$ cat src/rtl/cpu_pkg.sv
// Shared definitions for the execute stage of the simple CPU.
// Purpose: opcode encoding (mirrors the opcode.vh *_OP values), instruction
//          field positions, the issue FSM state type and small decode helpers.
// Ports:   none (package).
package cpu_pkg;

    // 4-bit opcode carried in instr[31:28]; 14 and 15 are unassigned.
    typedef enum logic [3:0] {
        OP_ADD   = 4'd0,
        OP_SUB   = 4'd1,
        OP_MUL   = 4'd2,
        OP_DIV   = 4'd3,
        OP_AND   = 4'd4,
        OP_OR    = 4'd5,
        OP_XOR   = 4'd6,
        OP_LW    = 4'd7,
        OP_SW    = 4'd8,
        OP_JMP   = 4'd9,
        OP_BEQ   = 4'd10,
        OP_BGT   = 4'd11,
        OP_BLT   = 4'd12,
        OP_LI    = 4'd13,
        OP_ILL14 = 4'd14,
        OP_ILL15 = 4'd15
    } opcode_e;

    // Instruction word layout: [31:28]op [27:24]rd [23:20]rs1 [19:16]rs2 [15:0]imm16
    localparam int OP_MSB  = 31;
    localparam int OP_LSB  = 28;
    localparam int RD_MSB  = 27;
    localparam int RD_LSB  = 24;
    localparam int RS1_MSB = 23;
    localparam int RS1_LSB = 20;
    localparam int RS2_MSB = 19;
    localparam int RS2_LSB = 16;
    localparam int IMM_MSB = 15;
    localparam int IMM_LSB = 0;

    typedef enum logic [1:0] {
        IDLE = 2'd0,
        EXEC = 2'd1,
        MEM  = 2'd2,
        RET  = 2'd3
    } state_e;

    // Register-register operations executed by the ALU itself.
    function automatic logic is_alu_class(input opcode_e op);
        return op inside {OP_ADD, OP_SUB, OP_MUL, OP_DIV, OP_AND, OP_OR, OP_XOR};
    endfunction

    function automatic logic is_mem(input opcode_e op);
        return op inside {OP_LW, OP_SW};
    endfunction

    function automatic logic is_branch(input opcode_e op);
        return op inside {OP_JMP, OP_BEQ, OP_BGT, OP_BLT};
    endfunction

    function automatic logic is_illegal(input opcode_e op);
        return op inside {OP_ILL14, OP_ILL15};
    endfunction

endpackage

$ cat src/rtl/issue_regfile.sv
// Register file for the execute stage.
// Purpose: NREGS x DATAWIDTH storage, r0 hard-wired to zero, two combinational
//          operand read ports, one combinational debug read port, one
//          synchronous write port and a synchronous active-low clear.
// Ports:   clk, rst (sync, active-low clear of all registers)
//          rd_addr_a/rd_data_a, rd_addr_b/rd_data_b : operand reads
//          dbg_addr/dbg_data                         : debug read
//          wr_en/wr_addr/wr_data                     : write port
module issue_regfile #(
    parameter int DATAWIDTH = 32,
    parameter int NREGS     = 16
) (
    input  logic                     clk,
    input  logic                     rst,
    input  logic [$clog2(NREGS)-1:0] rd_addr_a,
    output logic [DATAWIDTH-1:0]     rd_data_a,
    input  logic [$clog2(NREGS)-1:0] rd_addr_b,
    output logic [DATAWIDTH-1:0]     rd_data_b,
    input  logic [$clog2(NREGS)-1:0] dbg_addr,
    output logic [DATAWIDTH-1:0]     dbg_data,
    input  logic                     wr_en,
    input  logic [$clog2(NREGS)-1:0] wr_addr,
    input  logic [DATAWIDTH-1:0]     wr_data
);

    logic [DATAWIDTH-1:0] regs [NREGS];

    // Writes to r0 are dropped, so r0 keeps its cleared value of zero forever.
    always_ff @(posedge clk) begin
        if (!rst) begin
            for (int i = 0; i < NREGS; i++) begin
                regs[i] <= '0;
            end
        end else if (wr_en && (wr_addr != '0)) begin
            regs[wr_addr] <= wr_data;
        end
    end

    // Reads see the pre-write value during the cycle a write is pending.
    assign rd_data_a = regs[rd_addr_a];
    assign rd_data_b = regs[rd_addr_b];
    assign dbg_data  = regs[dbg_addr];

endmodule

$ cat src/rtl/alu_issue_ctrl.sv
// Execute stage of the simple CPU: initiator side of the ALU interface.
// Purpose: accepts instruction words (valid/ready), decodes them, reads the
//          local register file, drives the external ALU, then performs
//          writeback, the LW/SW memory handshake or branch resolution.
// Ports:   clk, rst (sync, active-low)
//          instr_valid_i/instr_ready_o/instr_i/instr_pc_i : instruction input
//          alu_opcode_o/alu_a_o/alu_b_o/alu_out_i         : ALU pins
//          mem_req_o/mem_we_o/mem_addr_o/mem_wdata_o/
//          mem_rdata_i/mem_ack_i                          : memory handshake
//          retire_o/branch_taken_o/branch_target_o/
//          illegal_o/trap_o                               : completion status
//          dbg_addr_i/dbg_data_o                          : debug register read
// Config:  define ALU_ISSUE_DIVZERO_TRAP_EN to trap DIV with rs2==0 instead of
//          writing the ALU result.
module alu_issue_ctrl
    import cpu_pkg::*;
#(
    parameter int DATAWIDTH = 32,
    parameter int NREGS     = 16
) (
    input  logic                     clk,
    input  logic                     rst,
    input  logic                     instr_valid_i,
    output logic                     instr_ready_o,
    input  logic [31:0]              instr_i,
    input  logic [DATAWIDTH-1:0]     instr_pc_i,
    output logic [3:0]               alu_opcode_o,
    output logic [DATAWIDTH-1:0]     alu_a_o,
    output logic [DATAWIDTH-1:0]     alu_b_o,
    input  logic [DATAWIDTH-1:0]     alu_out_i,
    output logic                     mem_req_o,
    output logic                     mem_we_o,
    output logic [DATAWIDTH-1:0]     mem_addr_o,
    output logic [DATAWIDTH-1:0]     mem_wdata_o,
    input  logic [DATAWIDTH-1:0]     mem_rdata_i,
    input  logic                     mem_ack_i,
    output logic                     retire_o,
    output logic                     branch_taken_o,
    output logic [DATAWIDTH-1:0]     branch_target_o,
    output logic                     illegal_o,
    output logic                     trap_o,
    input  logic [$clog2(NREGS)-1:0] dbg_addr_i,
    output logic [DATAWIDTH-1:0]     dbg_data_o
);

    localparam int AW = $clog2(NREGS);

    state_e               state, state_next;
    opcode_e              dec_op, op_q;
    logic [3:0]           dec_rd, dec_rs1, dec_rs2;
    logic [15:0]          dec_imm;
    logic [DATAWIDTH-1:0] sx_imm, rs1_data, rs2_data, sel_a, sel_b;
    logic [DATAWIDTH-1:0] rs1_q, rs2_q, result_q;
    logic [AW-1:0]        rd_q;
    logic                 taken_q, trap_q, accept, div_zero, branch_cond, wr_en;

    assign dec_op  = opcode_e'(instr_i[OP_MSB:OP_LSB]);
    assign dec_rd  = instr_i[RD_MSB:RD_LSB];
    assign dec_rs1 = instr_i[RS1_MSB:RS1_LSB];
    assign dec_rs2 = instr_i[RS2_MSB:RS2_LSB];
    assign dec_imm = instr_i[IMM_MSB:IMM_LSB];
    assign sx_imm  = {{(DATAWIDTH-16){dec_imm[15]}}, dec_imm};
    assign accept  = instr_valid_i && (state == IDLE);

    issue_regfile #(
        .DATAWIDTH(DATAWIDTH),
        .NREGS    (NREGS)
    ) u_regfile (
        .clk      (clk),
        .rst      (rst),
        .rd_addr_a(dec_rs1[AW-1:0]),
        .rd_data_a(rs1_data),
        .rd_addr_b(dec_rs2[AW-1:0]),
        .rd_data_b(rs2_data),
        .dbg_addr (dbg_addr_i),
        .dbg_data (dbg_data_o),
        .wr_en    (wr_en),
        .wr_addr  (rd_q),
        .wr_data  (result_q)
    );

    // Operand selection for the ALU, computed from the offered instruction.
    always_comb begin
        sel_a = '0;
        sel_b = '0;
        if (is_alu_class(dec_op)) begin
            sel_a = rs1_data;
            sel_b = rs2_data;
        end else if (is_mem(dec_op)) begin
            sel_a = rs1_data;
            sel_b = sx_imm;
        end else if (is_branch(dec_op)) begin
            sel_a = instr_pc_i;
            sel_b = sx_imm;
        end else if (dec_op == OP_LI) begin
            sel_b = sx_imm;
        end
    end

    // Signed branch comparison on the latched source registers.
    always_comb begin
        branch_cond = 1'b0;
        case (op_q)
            OP_JMP:  branch_cond = 1'b1;
            OP_BEQ:  branch_cond = (rs1_q == rs2_q);
            OP_BGT:  branch_cond = ($signed(rs1_q) > $signed(rs2_q));
            OP_BLT:  branch_cond = ($signed(rs1_q) < $signed(rs2_q));
            default: branch_cond = 1'b0;
        endcase
    end

`ifdef ALU_ISSUE_DIVZERO_TRAP_EN
    assign div_zero = (op_q == OP_DIV) && (rs2_q == '0);
`else
    assign div_zero = 1'b0;
`endif

    always_ff @(posedge clk) begin
        if (!rst) begin
            state <= IDLE;
        end else begin
            state <= state_next;
        end
    end

    // Next-state and all status/memory outputs, decoded from the current state.
    always_comb begin
        state_next      = state;
        instr_ready_o   = (state == IDLE);
        mem_req_o       = 1'b0;
        mem_we_o        = 1'b0;
        mem_addr_o      = '0;
        mem_wdata_o     = '0;
        retire_o        = 1'b0;
        branch_taken_o  = 1'b0;
        branch_target_o = '0;
        illegal_o       = 1'b0;
        trap_o          = 1'b0;
        wr_en           = 1'b0;
        case (state)
            IDLE: begin
                if (accept) begin
                    state_next = is_illegal(dec_op) ? RET : EXEC;
                end
            end
            EXEC: begin
                if (div_zero) begin
                    state_next = RET;
                end else if (is_mem(op_q)) begin
                    state_next = MEM;
                end else begin
                    state_next = RET;
                end
            end
            MEM: begin
                mem_req_o   = 1'b1;
                mem_we_o    = (op_q == OP_SW);
                mem_addr_o  = result_q;
                mem_wdata_o = (op_q == OP_SW) ? rs2_q : '0;
                if (mem_ack_i) begin
                    state_next = RET;
                end
            end
            RET: begin
                state_next      = IDLE;
                retire_o        = 1'b1;
                branch_taken_o  = taken_q;
                branch_target_o = taken_q ? result_q : '0;
                illegal_o       = is_illegal(op_q);
                trap_o          = trap_q;
                wr_en           = !trap_q &&
                                  (is_alu_class(op_q) || op_q == OP_LI || op_q == OP_LW);
            end
            default: state_next = IDLE;
        endcase
    end

    // Datapath: latch the decoded instruction on accept, the ALU result at the
    // end of EXEC and the load data on the memory acknowledge.
    // Memory and branch address generation reuse the ALU as an adder.
    always_ff @(posedge clk) begin
        if (!rst) begin
            op_q         <= OP_ADD;
            rd_q         <= '0;
            rs1_q        <= '0;
            rs2_q        <= '0;
            result_q     <= '0;
            taken_q      <= 1'b0;
            trap_q       <= 1'b0;
            alu_opcode_o <= '0;
            alu_a_o      <= '0;
            alu_b_o      <= '0;
        end else begin
            case (state)
                IDLE: begin
                    if (accept) begin
                        op_q    <= dec_op;
                        rd_q    <= dec_rd[AW-1:0];
                        rs1_q   <= rs1_data;
                        rs2_q   <= rs2_data;
                        taken_q <= 1'b0;
                        trap_q  <= 1'b0;
                        if (!is_illegal(dec_op)) begin
                            alu_opcode_o <= is_alu_class(dec_op) ? dec_op : OP_ADD;
                            alu_a_o      <= sel_a;
                            alu_b_o      <= sel_b;
                        end
                    end
                end
                EXEC: begin
                    result_q <= alu_out_i;
                    taken_q  <= branch_cond;
                    trap_q   <= div_zero;
                end
                MEM: begin
                    if (mem_ack_i && op_q == OP_LW) begin
                        result_q <= mem_rdata_i;
                    end
                end
                default: ;
            endcase
        end
    end

endmodule
$ cat config.mk
export PLATFORM = asap7
export DESIGN_NAME = alu_issue_ctrl
export DESIGN_NICKNAME = d
export VERILOG_FILES = /design/src/rtl/cpu_pkg.sv /design/src/rtl/issue_regfile.sv /design/src/rtl/alu_issue_ctrl.sv
export SDC_FILE = /design/constraint.sdc
export NUM_CORES = 1
export LEC_CHECK = 0
export ABC_AREA = 1
export BUFFER_PORTS_ARGS = -buffer_cell BUFx2_ASAP7_75t_R
export CAP_MARGIN = 20
export CORE_MARGIN = 1.5
export CORE_UTILIZATION = 65
export CORNER = TC
export CTS_BUF_LIST = BUFx4_ASAP7_75t_R BUFx8_ASAP7_75t_R
export CTS_CLUSTER_DIAMETER = 25
export DETAILED_ROUTE_END_ITERATION = 10
export GPL_TIMING_DRIVEN = 0
export PLACE_DENSITY = 0.87
export SLEW_MARGIN = 20
export SYNTH_ARGS = -nofsm -noshare
export SYNTH_HDL_FRONTEND = slang
export SYNTH_SLANG_ARGS = --single-unit
$ cat constraint.sdc
# times in ps, capacitances in fF
create_clock -name clk -period 472 [get_ports clk]
set_input_delay 23.6 -clock clk [delete_from_list [all_inputs] [get_ports clk]]
set_output_delay 23.6 -clock clk [all_outputs]
set_load 1 [all_outputs]
==> results.cfg, run 1 <==
[outcome]
status = finished, final reports clean

[setup_path]
arrival_ps = 401
crit_type = flop to output pin
ff2ff_setup_slack_ps = 126
critPathBufInv = 5
worst_path_max_delay_cell = DFFHQNx1
worstPathRequired_ps = 448
path_cells = BUFx3 > INVx1 > NOR2x1 > INVx2 > NOR2x1 > BUFx2 > AND2x2 > BUFx2
crit_fanout = 10
cp-start-kind = flop
path_delay_family = buffers and inverters
slowest_delay_ps = 49
crit_path_end_kind = output pin

[clock_network]
clockBufferDepth = 3
post-cts-setup-buffer-count = 0
cts_buffers = 80
clk_latency_ps = 101
cts_max_level = 3
ctsHoldBuffers = 307
cts.sinks = 654
post_cts_resized = 0
path_clk_slew_ps = 16
root_buffer = BUFx8
cts_tree = done

[cells_and_area]
finish.utilization = 0.737
area_growth_pct = 12.4
stdcell_area_um2 = 689
nFillCells = 4671
drive_above_1_share = 0.464
regArea_um2 = 191
final_nets = 6081
multi_input_area_um2 = 351
antenna_cells = 0

[route]
routedWlPerCell_um = 4.10
drtIter0Drc = 1825
wl_m2_mm = 5.94
ant_nets = 0
num_vias = 60427
dr_wl_m4_mm = 6.07
drc = 0
wl_m3_mm = 10.8
drt-pass1-iter-count = 6
viasPerCell = 9.62
wirelength_mm = 25.8

[global_route]
busiest_layer = M3
grt_pass1_vias = 50154
grt_max_degree = 12
grt_overflow = 0
grt_pass1_wl_mm = 34.2
m3_usage = 0.472
m2_usage = 0.462
grt_usage = 0.256
use_m4 = 0.200

[sta]
skew_ps = 8.30
tns_ps = 0
final.min_clock_period_ps = 424
period_share = 0.899
hold_viol_final = 0
rsz0062_at_grt = no
timing.fmax_mhz = 2360
slew_viol_final = 0
whs_ps = 6.76
max_slew_margin = 0.611
final-setup-viol-count = 0
max_slew.worst_pin.slew_ps = 125

[synthesis]
synth_seq_cells = 654
synthArstFlopShare = 0
ys_warn_count = 1
yosysTopAreaCell = DFFHQNx1
netlist_area_um2 = 613
synthCells = 5226
post_synth.cell_area_avg_um2 = 0.117
synth-main-ff-cell = DFFHQNx1
synth_top_area_frac = 0.311
ys_seq_area_frac = 0.311
ys_types = 38
yosys-top-cells-area = DFFHQNx1 (31%), AO21x1 (14%), OA21x2 (13%)

[place]
globalplace.congestion = 0.810
placed_area_um2 = 646
dp_hpwl_mm = 18.9
port_buffers = 329

[floorplan]
die_area_um2 = 1140
die-height_um = 33.7
io_pins = 339
num_rows = 113
die_w_um = 33.7
core_um2 = 936
initial_core_util = 0.656

[min_path]
min_path_type = primary input to flop

[power_and_ir_drop]
max-vdd-ir-drop_mv = 2.86
power_density_nw_per_um2 = 6730
leakage_nw = 644

[run]
maxCapViolCount = 0
## layout by cell type (no fill, tap or decap), types with 30 or more instances in the layout
master | netlist | routed
AND2x2 | 84 | 84
AND3x1 | 189 | 189
AO21x1 | 963 | 963
AO22x1 | 30 | 30
AO22x2 | 450 | 450
AOI21x1 | 155 | 155
BUFx2 | 400 | 1036
BUFx3 | 59 | 59
BUFx6f | 35 | 35
BUFx8 | 0 | 103
DFFHQNx1 | 654 | 654
INVx1 | 687 | 687
NAND2x1 | 124 | 124
NOR2x1 | 136 | 136
OA211x2 | 60 | 60
OA21x2 | 786 | 786
OAI21x1 | 91 | 91
OR3x1 | 143 | 143
XOR2x2 | 30 | 30
## through the flow
step                std cells  worst slack (ps)  power, mW
floorplan                5227               191       2.79
global placement         5839               108       3.08
detailed placement       5839               107       3.10
CTS                      6283              53.0       4.54
global route             6283              37.3       4.67
finish                   6283              47.7       4.64
## sequential cells by signal, indices dropped and copies added (netlist names)
register        cells
rs1_q              32
alu_a_o            32
taken_q             1
rs2_q              32
state               2
rd_q                4
alu_b_o            32
alu_opcode_o        3
result_q           32
u_regfile.regs    480
op_q                4
## synth_stat cells (6+ instances only)
| master | n |
|---|---|
| INVx1 | 687 |
| AO21x1 | 963 |
| NOR2x2 | 17 |
| AND2x2 | 84 |
| OR3x1 | 143 |
| AOI221x1 | 7 |
| AO22x1 | 30 |
| AO32x1 | 15 |
| BUFx2 | 400 |
| AO22x2 | 450 |
| INVx2 | 8 |
| OA211x2 | 60 |
| BUFx4f | 9 |
| DFFHQNx1 | 654 |
| AOI21x1 | 155 |
| OA21x2 | 786 |
| OA22x2 | 22 |
| XNOR2x2 | 6 |
| XOR2x2 | 30 |
| AND3x1 | 189 |
| OAI21x1 | 91 |
| AND2x4 | 15 |
| BUFx3 | 59 |
| OR2x2 | 17 |
| NAND2x1 | 124 |
| BUFx6f | 35 |
| OAI22x1 | 14 |
| NOR2x1 | 136 |
## worst paths after layout
path / end / from / depth (start not counted)
min reg2reg: taken_q / taken_q / 2
max: mem_wdata_o[13] / state[0] / 8
min: op_q[3] / instr_i[31] / 5
max reg2reg: alu_b_o[12] / state[0] / 10
## report_power, final
group,leakage [nW],internal [mW],switching [mW]
registers,144,1.75,0.0456
clock network,28.1,0.832,0.638
logic,472,0.561,0.810
total,644,3.15,1.49
## cell families after synthesis
| group | share of synthesized area |
|---|---|
| buffers and inverters | 0.117 |
| AND/OR/NAND/NOR | 0.109 |
| other | 0.0000713 |
| XOR/XNOR | 0.00941 |
| AO/OA/AOI/OAI | 0.454 |
| flip-flops | 0.311 |
## tightest hold or removal path, cell delays in order
cell    delay (ps)
BUFx2           15
BUFx2           19
BUFx2           19
OA21x2          23
BUFx2           17
## per-layer routing
metal / share of wire / vias to the layer above
M1: - / 19522
M4: 0.24 / 2250
M7: 0.00066 / -
M2: 0.23 / 29918
M5: 0.095 / 397
M3: 0.42 / 8322
M6: 0.017 / 18
## area by class of cell
class                      count  share of cell area
timing repair buffer         636              0.0673
inverter                     699              0.0447
tap                          283              0.0120
clock inverter                 9            0.000846
multi-input combinational   3366               0.509
sequential                   654               0.277
tie                            2            0.000127
clock buffer                 128              0.0298
buffer                       506              0.0592
No activity file was read; power rests on OpenSTA's default activity.
==> run 2: changes to the inputs <==
Settings changed: CELL_PAD_IN_SITES_DETAIL_PLACEMENT from default to 0, CELL_PAD_IN_SITES_GLOBAL_PLACEMENT from default to 1, CORE_UTILIZATION 65 to 53, PLACE_DENSITY 0.87 to default, PLACE_DENSITY_LB_ADDON from default to 0.1.
==> run 2 against run 1 <==
- global-route usage is 2.3 points lower
- critical path depth unchanged
- combinational power barely moved
- final cell count grew 0.76%
- critical path type unchanged
==> results.cfg, run 2 (synthesis results as in run 1) <==
[place]
dp_hpwl_mm = 20.7
port_buffers = 329
placed_area_um2 = 647
globalplace.congestion = 0.745

[cells_and_area]
stdcell_area_um2 = 692
largest_register = u_regfile.regs
layout_commonest_cell = BUFx2
drive_above_1_share = 0.465
mostFrequentLayoutCells = BUFx2 (1050), AO21x1 (963), OA21x2 (786)
area_growth_pct = 12.8
largest_reg_flops = 480
antenna_cells = 0
final_nets = 6097

[setup_path]
reg2reg_from = rd_q[0]
crit_path_end_kind = output pin
path_cells = BUFx3 > INVx1 > NOR2x1 > INVx2 > NOR2x1 > BUFx2 > AND2x2 > BUFx2
ff2ff_setup_slack_ps = 122
crit_fanout = 10
arrival_ps = 396
crit_type = flop to output pin
worstPathRequired_ps = 448
worst_path_max_delay_cell = DFFHQNx1
cp-start-kind = flop
slowest_delay_ps = 48
startpoint = state[0]

[sta]
tns_ps = 0
max_slew_margin = 0.547
skew_ps = 8.20
max_slew.worst_pin.slew_ps = 145
final.min_clock_period_ps = 420
hold_viol_final = 0
slew_viol_final = 0
rsz0062_at_grt = no
period_share = 0.889
timing.fmax_mhz = 2380
final-setup-viol-count = 0

[global_route]
grt_pass1_wl_mm = 36.0
grt_pass1_vias = 47857
grt_overflow = 0
grt_usage = 0.233
grt_max_degree = 12

[floorplan]
num_rows = 125
io_pins = 339
initial_core_util = 0.535
die_w_um = 37.0
die_area_um2 = 1370
core_um2 = 1150
die-height_um = 37.0

[route]
num_vias = 59379
drt-pass1-iter-count = 7
drtIter0Drc = 1452
routedWlPerCell_um = 4.40
wirelength_mm = 27.9
drc = 0
ant_nets = 0
viasPerCell = 9.38

[run]
maxCapViolCount = 0

[min_path]
min_path_type = primary input to flop
hp-start = mem_rdata_i[8]

[clock_network]
post_cts_resized = 0
root_buffer = BUFx8
cts_tree = done
cts_max_level = 3
path_clk_slew_ps = 15
cts.sinks = 654
cts_buffers = 82
clockBufferDepth = 3
clk_latency_ps = 101

[power_and_ir_drop]
leakage_nw = 646
power_mw = 4.69
power_density_nw_per_um2 = 6780
max-vdd-ir-drop_mv = 2.75

[outcome]
status = finished, final reports clean
## run 2: changes by cell type in the layout (fill, tap and decap cells not counted), sizes merged
cell and change:
BUF +12, INV +6
## run 2: final timing paths
kind	end	depth (start not counted)
hold / removal	result_q[8]	6
setup reg to reg	u_regfile.regs[12][23]	8
hold reg to reg	taken_q	2
setup / recovery	mem_wdata_o[5]	8
## run 2: per-layer routing
metal | up-vias | share of wire | routed length, um | global-route usage
M1 | 19556 | - | - | -
M2 | 31131 | 0.28 | 7710 | 0.449
M3 | 7074 | 0.45 | 12500 | 0.454
M4 | 1488 | 0.21 | 5860 | 0.161
M5 | 128 | 0.061 | 1690 | 0.0846
M6 | 2 | 0.0041 | 113 | 0
M7 | - | 0 | 0 | 0
## run 2: worst max-delay path: cells and delay by family (launching register included)
family,cells,cell delay [ps]
buf+inv,5,145
flops,1,48
simple gates,3,95
## run 2: layout make-up
type	instances	area (um^2)
fill	6542	455
multi-input combinational	3366	351
sequential	654	191
timing repair buffer	650	47.4
buffer	506	40.8
inverter	699	30.8
clock buffer	126	20.9
tap	313	9.13
clock inverter	15	0.889
tie	2	0.0875
## run 2: power breakdown
group          switching (mW)  total, mW  internal (mW)  leakage (nW)
sequential             0.0435       1.80           1.75           144
combinational           0.824       1.39          0.565           473
clock                   0.650       1.50          0.851          29.0
total                    1.52       4.69           3.17           646
## run 2: what timing repair did
action | in CTS | in global routing
endpoints found under the hold margin | 110 | 0
hold buffers | 321 | 0
setup buffers | 0 | 0
## run 2: per-stage QoR
step           utilization  hold WS [ps]  cells  setup slack, ps
2_1_floorplan            -          34.4   5227              191
5_1_grt              0.603          3.41   6331             39.7
3_3_place_gp         0.564          51.0   5869             89.2
4_1_cts              0.603        0.0214   6331             51.5
3_5_place_dp         0.564          51.3   5869             90.4
6_report             0.603          6.60   6331             52.2
==> run 3: changes to the inputs <==
Settings changed: CORE_MARGIN 1.5 to 2.
==> run 3 against run 2 <==
- maximum frequency about the same
- via count decreased by 0.79%
- register-to-register slack got worse by 3 ps
- clock skew increased by 0.17 ps
- sequential share of layout area is essentially flat
- sequential power hardly changed
- non-clock buffer count increased by 1
- combinational power about the same
- largest cell class unchanged
==> results.cfg, run 3 (synthesis results as in run 1) <==
[outcome]
status = finished, final reports clean

[clock_network]
root_buffer = BUFx8
ctsHoldBuffers = 322
clk_latency_ps = 103
post-cts-setup-buffer-count = 0
cts.sinks = 654
cts_tree = done
post_cts_resized = 0
clockBufferDepth = 3
cts_buffers = 81
path_clk_slew_ps = 16
cts_max_level = 3

[place]
port_buffers = 329
placed_area_um2 = 647
globalplace.congestion = 0.741
dp_hpwl_mm = 20.9

[global_route]
grt_pass1_wl_mm = 36.2
grt_pass1_vias = 47965
grt_overflow = 0
grt_max_degree = 12
m3_usage = 0.423
m2_usage = 0.417
busiest_layer = M3
grt_usage = 0.221
use_m4 = 0.156

[floorplan]
die-height_um = 38.0
die_area_um2 = 1450
core_um2 = 1150
io_pins = 339
num_rows = 125
initial_core_util = 0.535
die_w_um = 38.0

[setup_path]
crit_type = flop to output pin
startpoint = state[0]
reg2reg_depth = 8
crit_fanout = 10
path_cells = BUFx3 > INVx1 > NOR2x1 > INVx2 > NOR2x1 > BUFx2 > AND2x2 > BUFx2
slowest_delay_ps = 48
arrival_ps = 396
crit_path_end_kind = output pin
critPathBufInv = 5
reg2reg_from = rd_q[0]
worstSetupEndpoint = mem_wdata_o[6]
worstPathRequired_ps = 448
cp-start-kind = flop
ff2ff_setup_slack_ps = 119
cp_num_cells = 8
path_delay_family = buffers and inverters
timing.rr.end = u_regfile.regs[15][4]
worst_path_max_delay_cell = DFFHQNx1

[power_and_ir_drop]
intPower_mw = 3.18
p_clk_frac = 0.322
switchingPower_mw = 1.52
leakage_nw = 647
power_density_nw_per_um2 = 6790
p_sw_frac = 0.323
max-vdd-ir-drop_mv = 2.39
pwr-share-comb = 0.296
power_frac_seq = 0.382

[route]
drt-pass1-iter-count = 6
wirelength_mm = 28.0
viasPerCell = 9.30
drc = 0
routedWlPerCell_um = 4.42
num_vias = 58909
ant_nets = 0
drtIter0Drc = 1431

[cells_and_area]
final_nets = 6097
largest_register = u_regfile.regs
mostFrequentLayoutCells = BUFx2 (1051), AO21x1 (963), OA21x2 (786)
layout_commonest_cell = BUFx2
area_growth_pct = 12.8
drive_above_1_share = 0.466
largest_reg_flops = 480
stdcell_area_um2 = 692
nFillCells = 6613
antenna_cells = 0

[sta]
whs_ps = 6.67
max_slew_margin = 0.600
skew_ps = 8.37
rsz0062_at_grt = no
final-setup-viol-count = 0
final.min_clock_period_ps = 420
slew_viol_final = 0
hold_viol_final = 0
tns_ps = 0
max_slew.worst_pin.slew_ps = 128
timing.fmax_mhz = 2380
period_share = 0.889

[run]
maxCapViolCount = 0

[min_path]
min_path_type = primary input to flop
[run 3: cell count changes in the layout (fill, tap and decap cells not counted)]
cell   previous run  this run
BUFx4            17        24
INVx2            22        19
BUFx8           110       108
BUFx2          1050      1051
INVx3             4         5
[run 3: cell type report]
class	instances	area, um^2	area share
plain buffers	506	40.8	0.0590
clock buffers	131	21.2	0.0307
clock inverters	13	0.787	0.00114
inverters	699	30.8	0.0445
multi-input cells	3366	351	0.507
flip-flops and latches	654	191	0.276
well taps	313	9.13	0.0132
tie cells	2	0.0875	0.000126
repair buffers	651	47.5	0.0686
[run 3: per-layer routing]
metal	vias up	wire [um]
M1	19560	-
M2	30814	7570
M3	6874	12400
M4	1504	5940
M5	141	1890
M6	16	195
M7	-	37
[run 3: worst min path at each step]
stage | cells after the start | endpoint | slack [ps] | startpoint
floorplan | 1 | op_q[3] | 34 | instr_i[31]
global placement | 2 | rd_q[0] | 51 | instr_i[24]
detailed placement | 2 | rd_q[2] | 51 | instr_i[26]
CTS | 6 | result_q[12] | 0.1 | mem_rdata_i[12]
global route | 6 | result_q[19] | 5 | mem_rdata_i[19]
finish | 6 | result_q[2] | 7 | mem_rdata_i[2]
[run 3: tightest hold or removal path: cells and delay by family]
family,cells,cell delay [ps]
compound gates,2,39
buf+inv,2,32
simple gates,2,23
[run 3: power by group through the flow]
| stage | Sequential (mW) | Combinational (mW) | Clock, mW |
|---|---|---|---|
| final | 1.80 | 1.39 | 1.51 |
| after floorplan | 1.84 | 0.943 | 0 |
| after global routing | 1.80 | 1.40 | 1.54 |
| after detailed placement | 1.85 | 1.28 | 0 |
| after global placement | 1.85 | 1.27 | 0 |
| after CTS | 1.80 | 1.35 | 1.48 |
[run 3: per-stage QoR]
| stage | utilization | cells | power (mW) | setup slack (ps) |
|---|---|---|---|---|
| after floorplan | - | 5227 | 2.79 | 191 |
| after global placement | 0.564 | 5869 | 3.12 | 86.0 |
| after detailed placement | 0.564 | 5869 | 3.13 | 89.6 |
| after CTS | 0.604 | 6335 | 4.63 | 51.0 |
| after global routing | 0.604 | 6335 | 4.74 | 43.6 |
| final | 0.604 | 6335 | 4.70 | 52.3 |
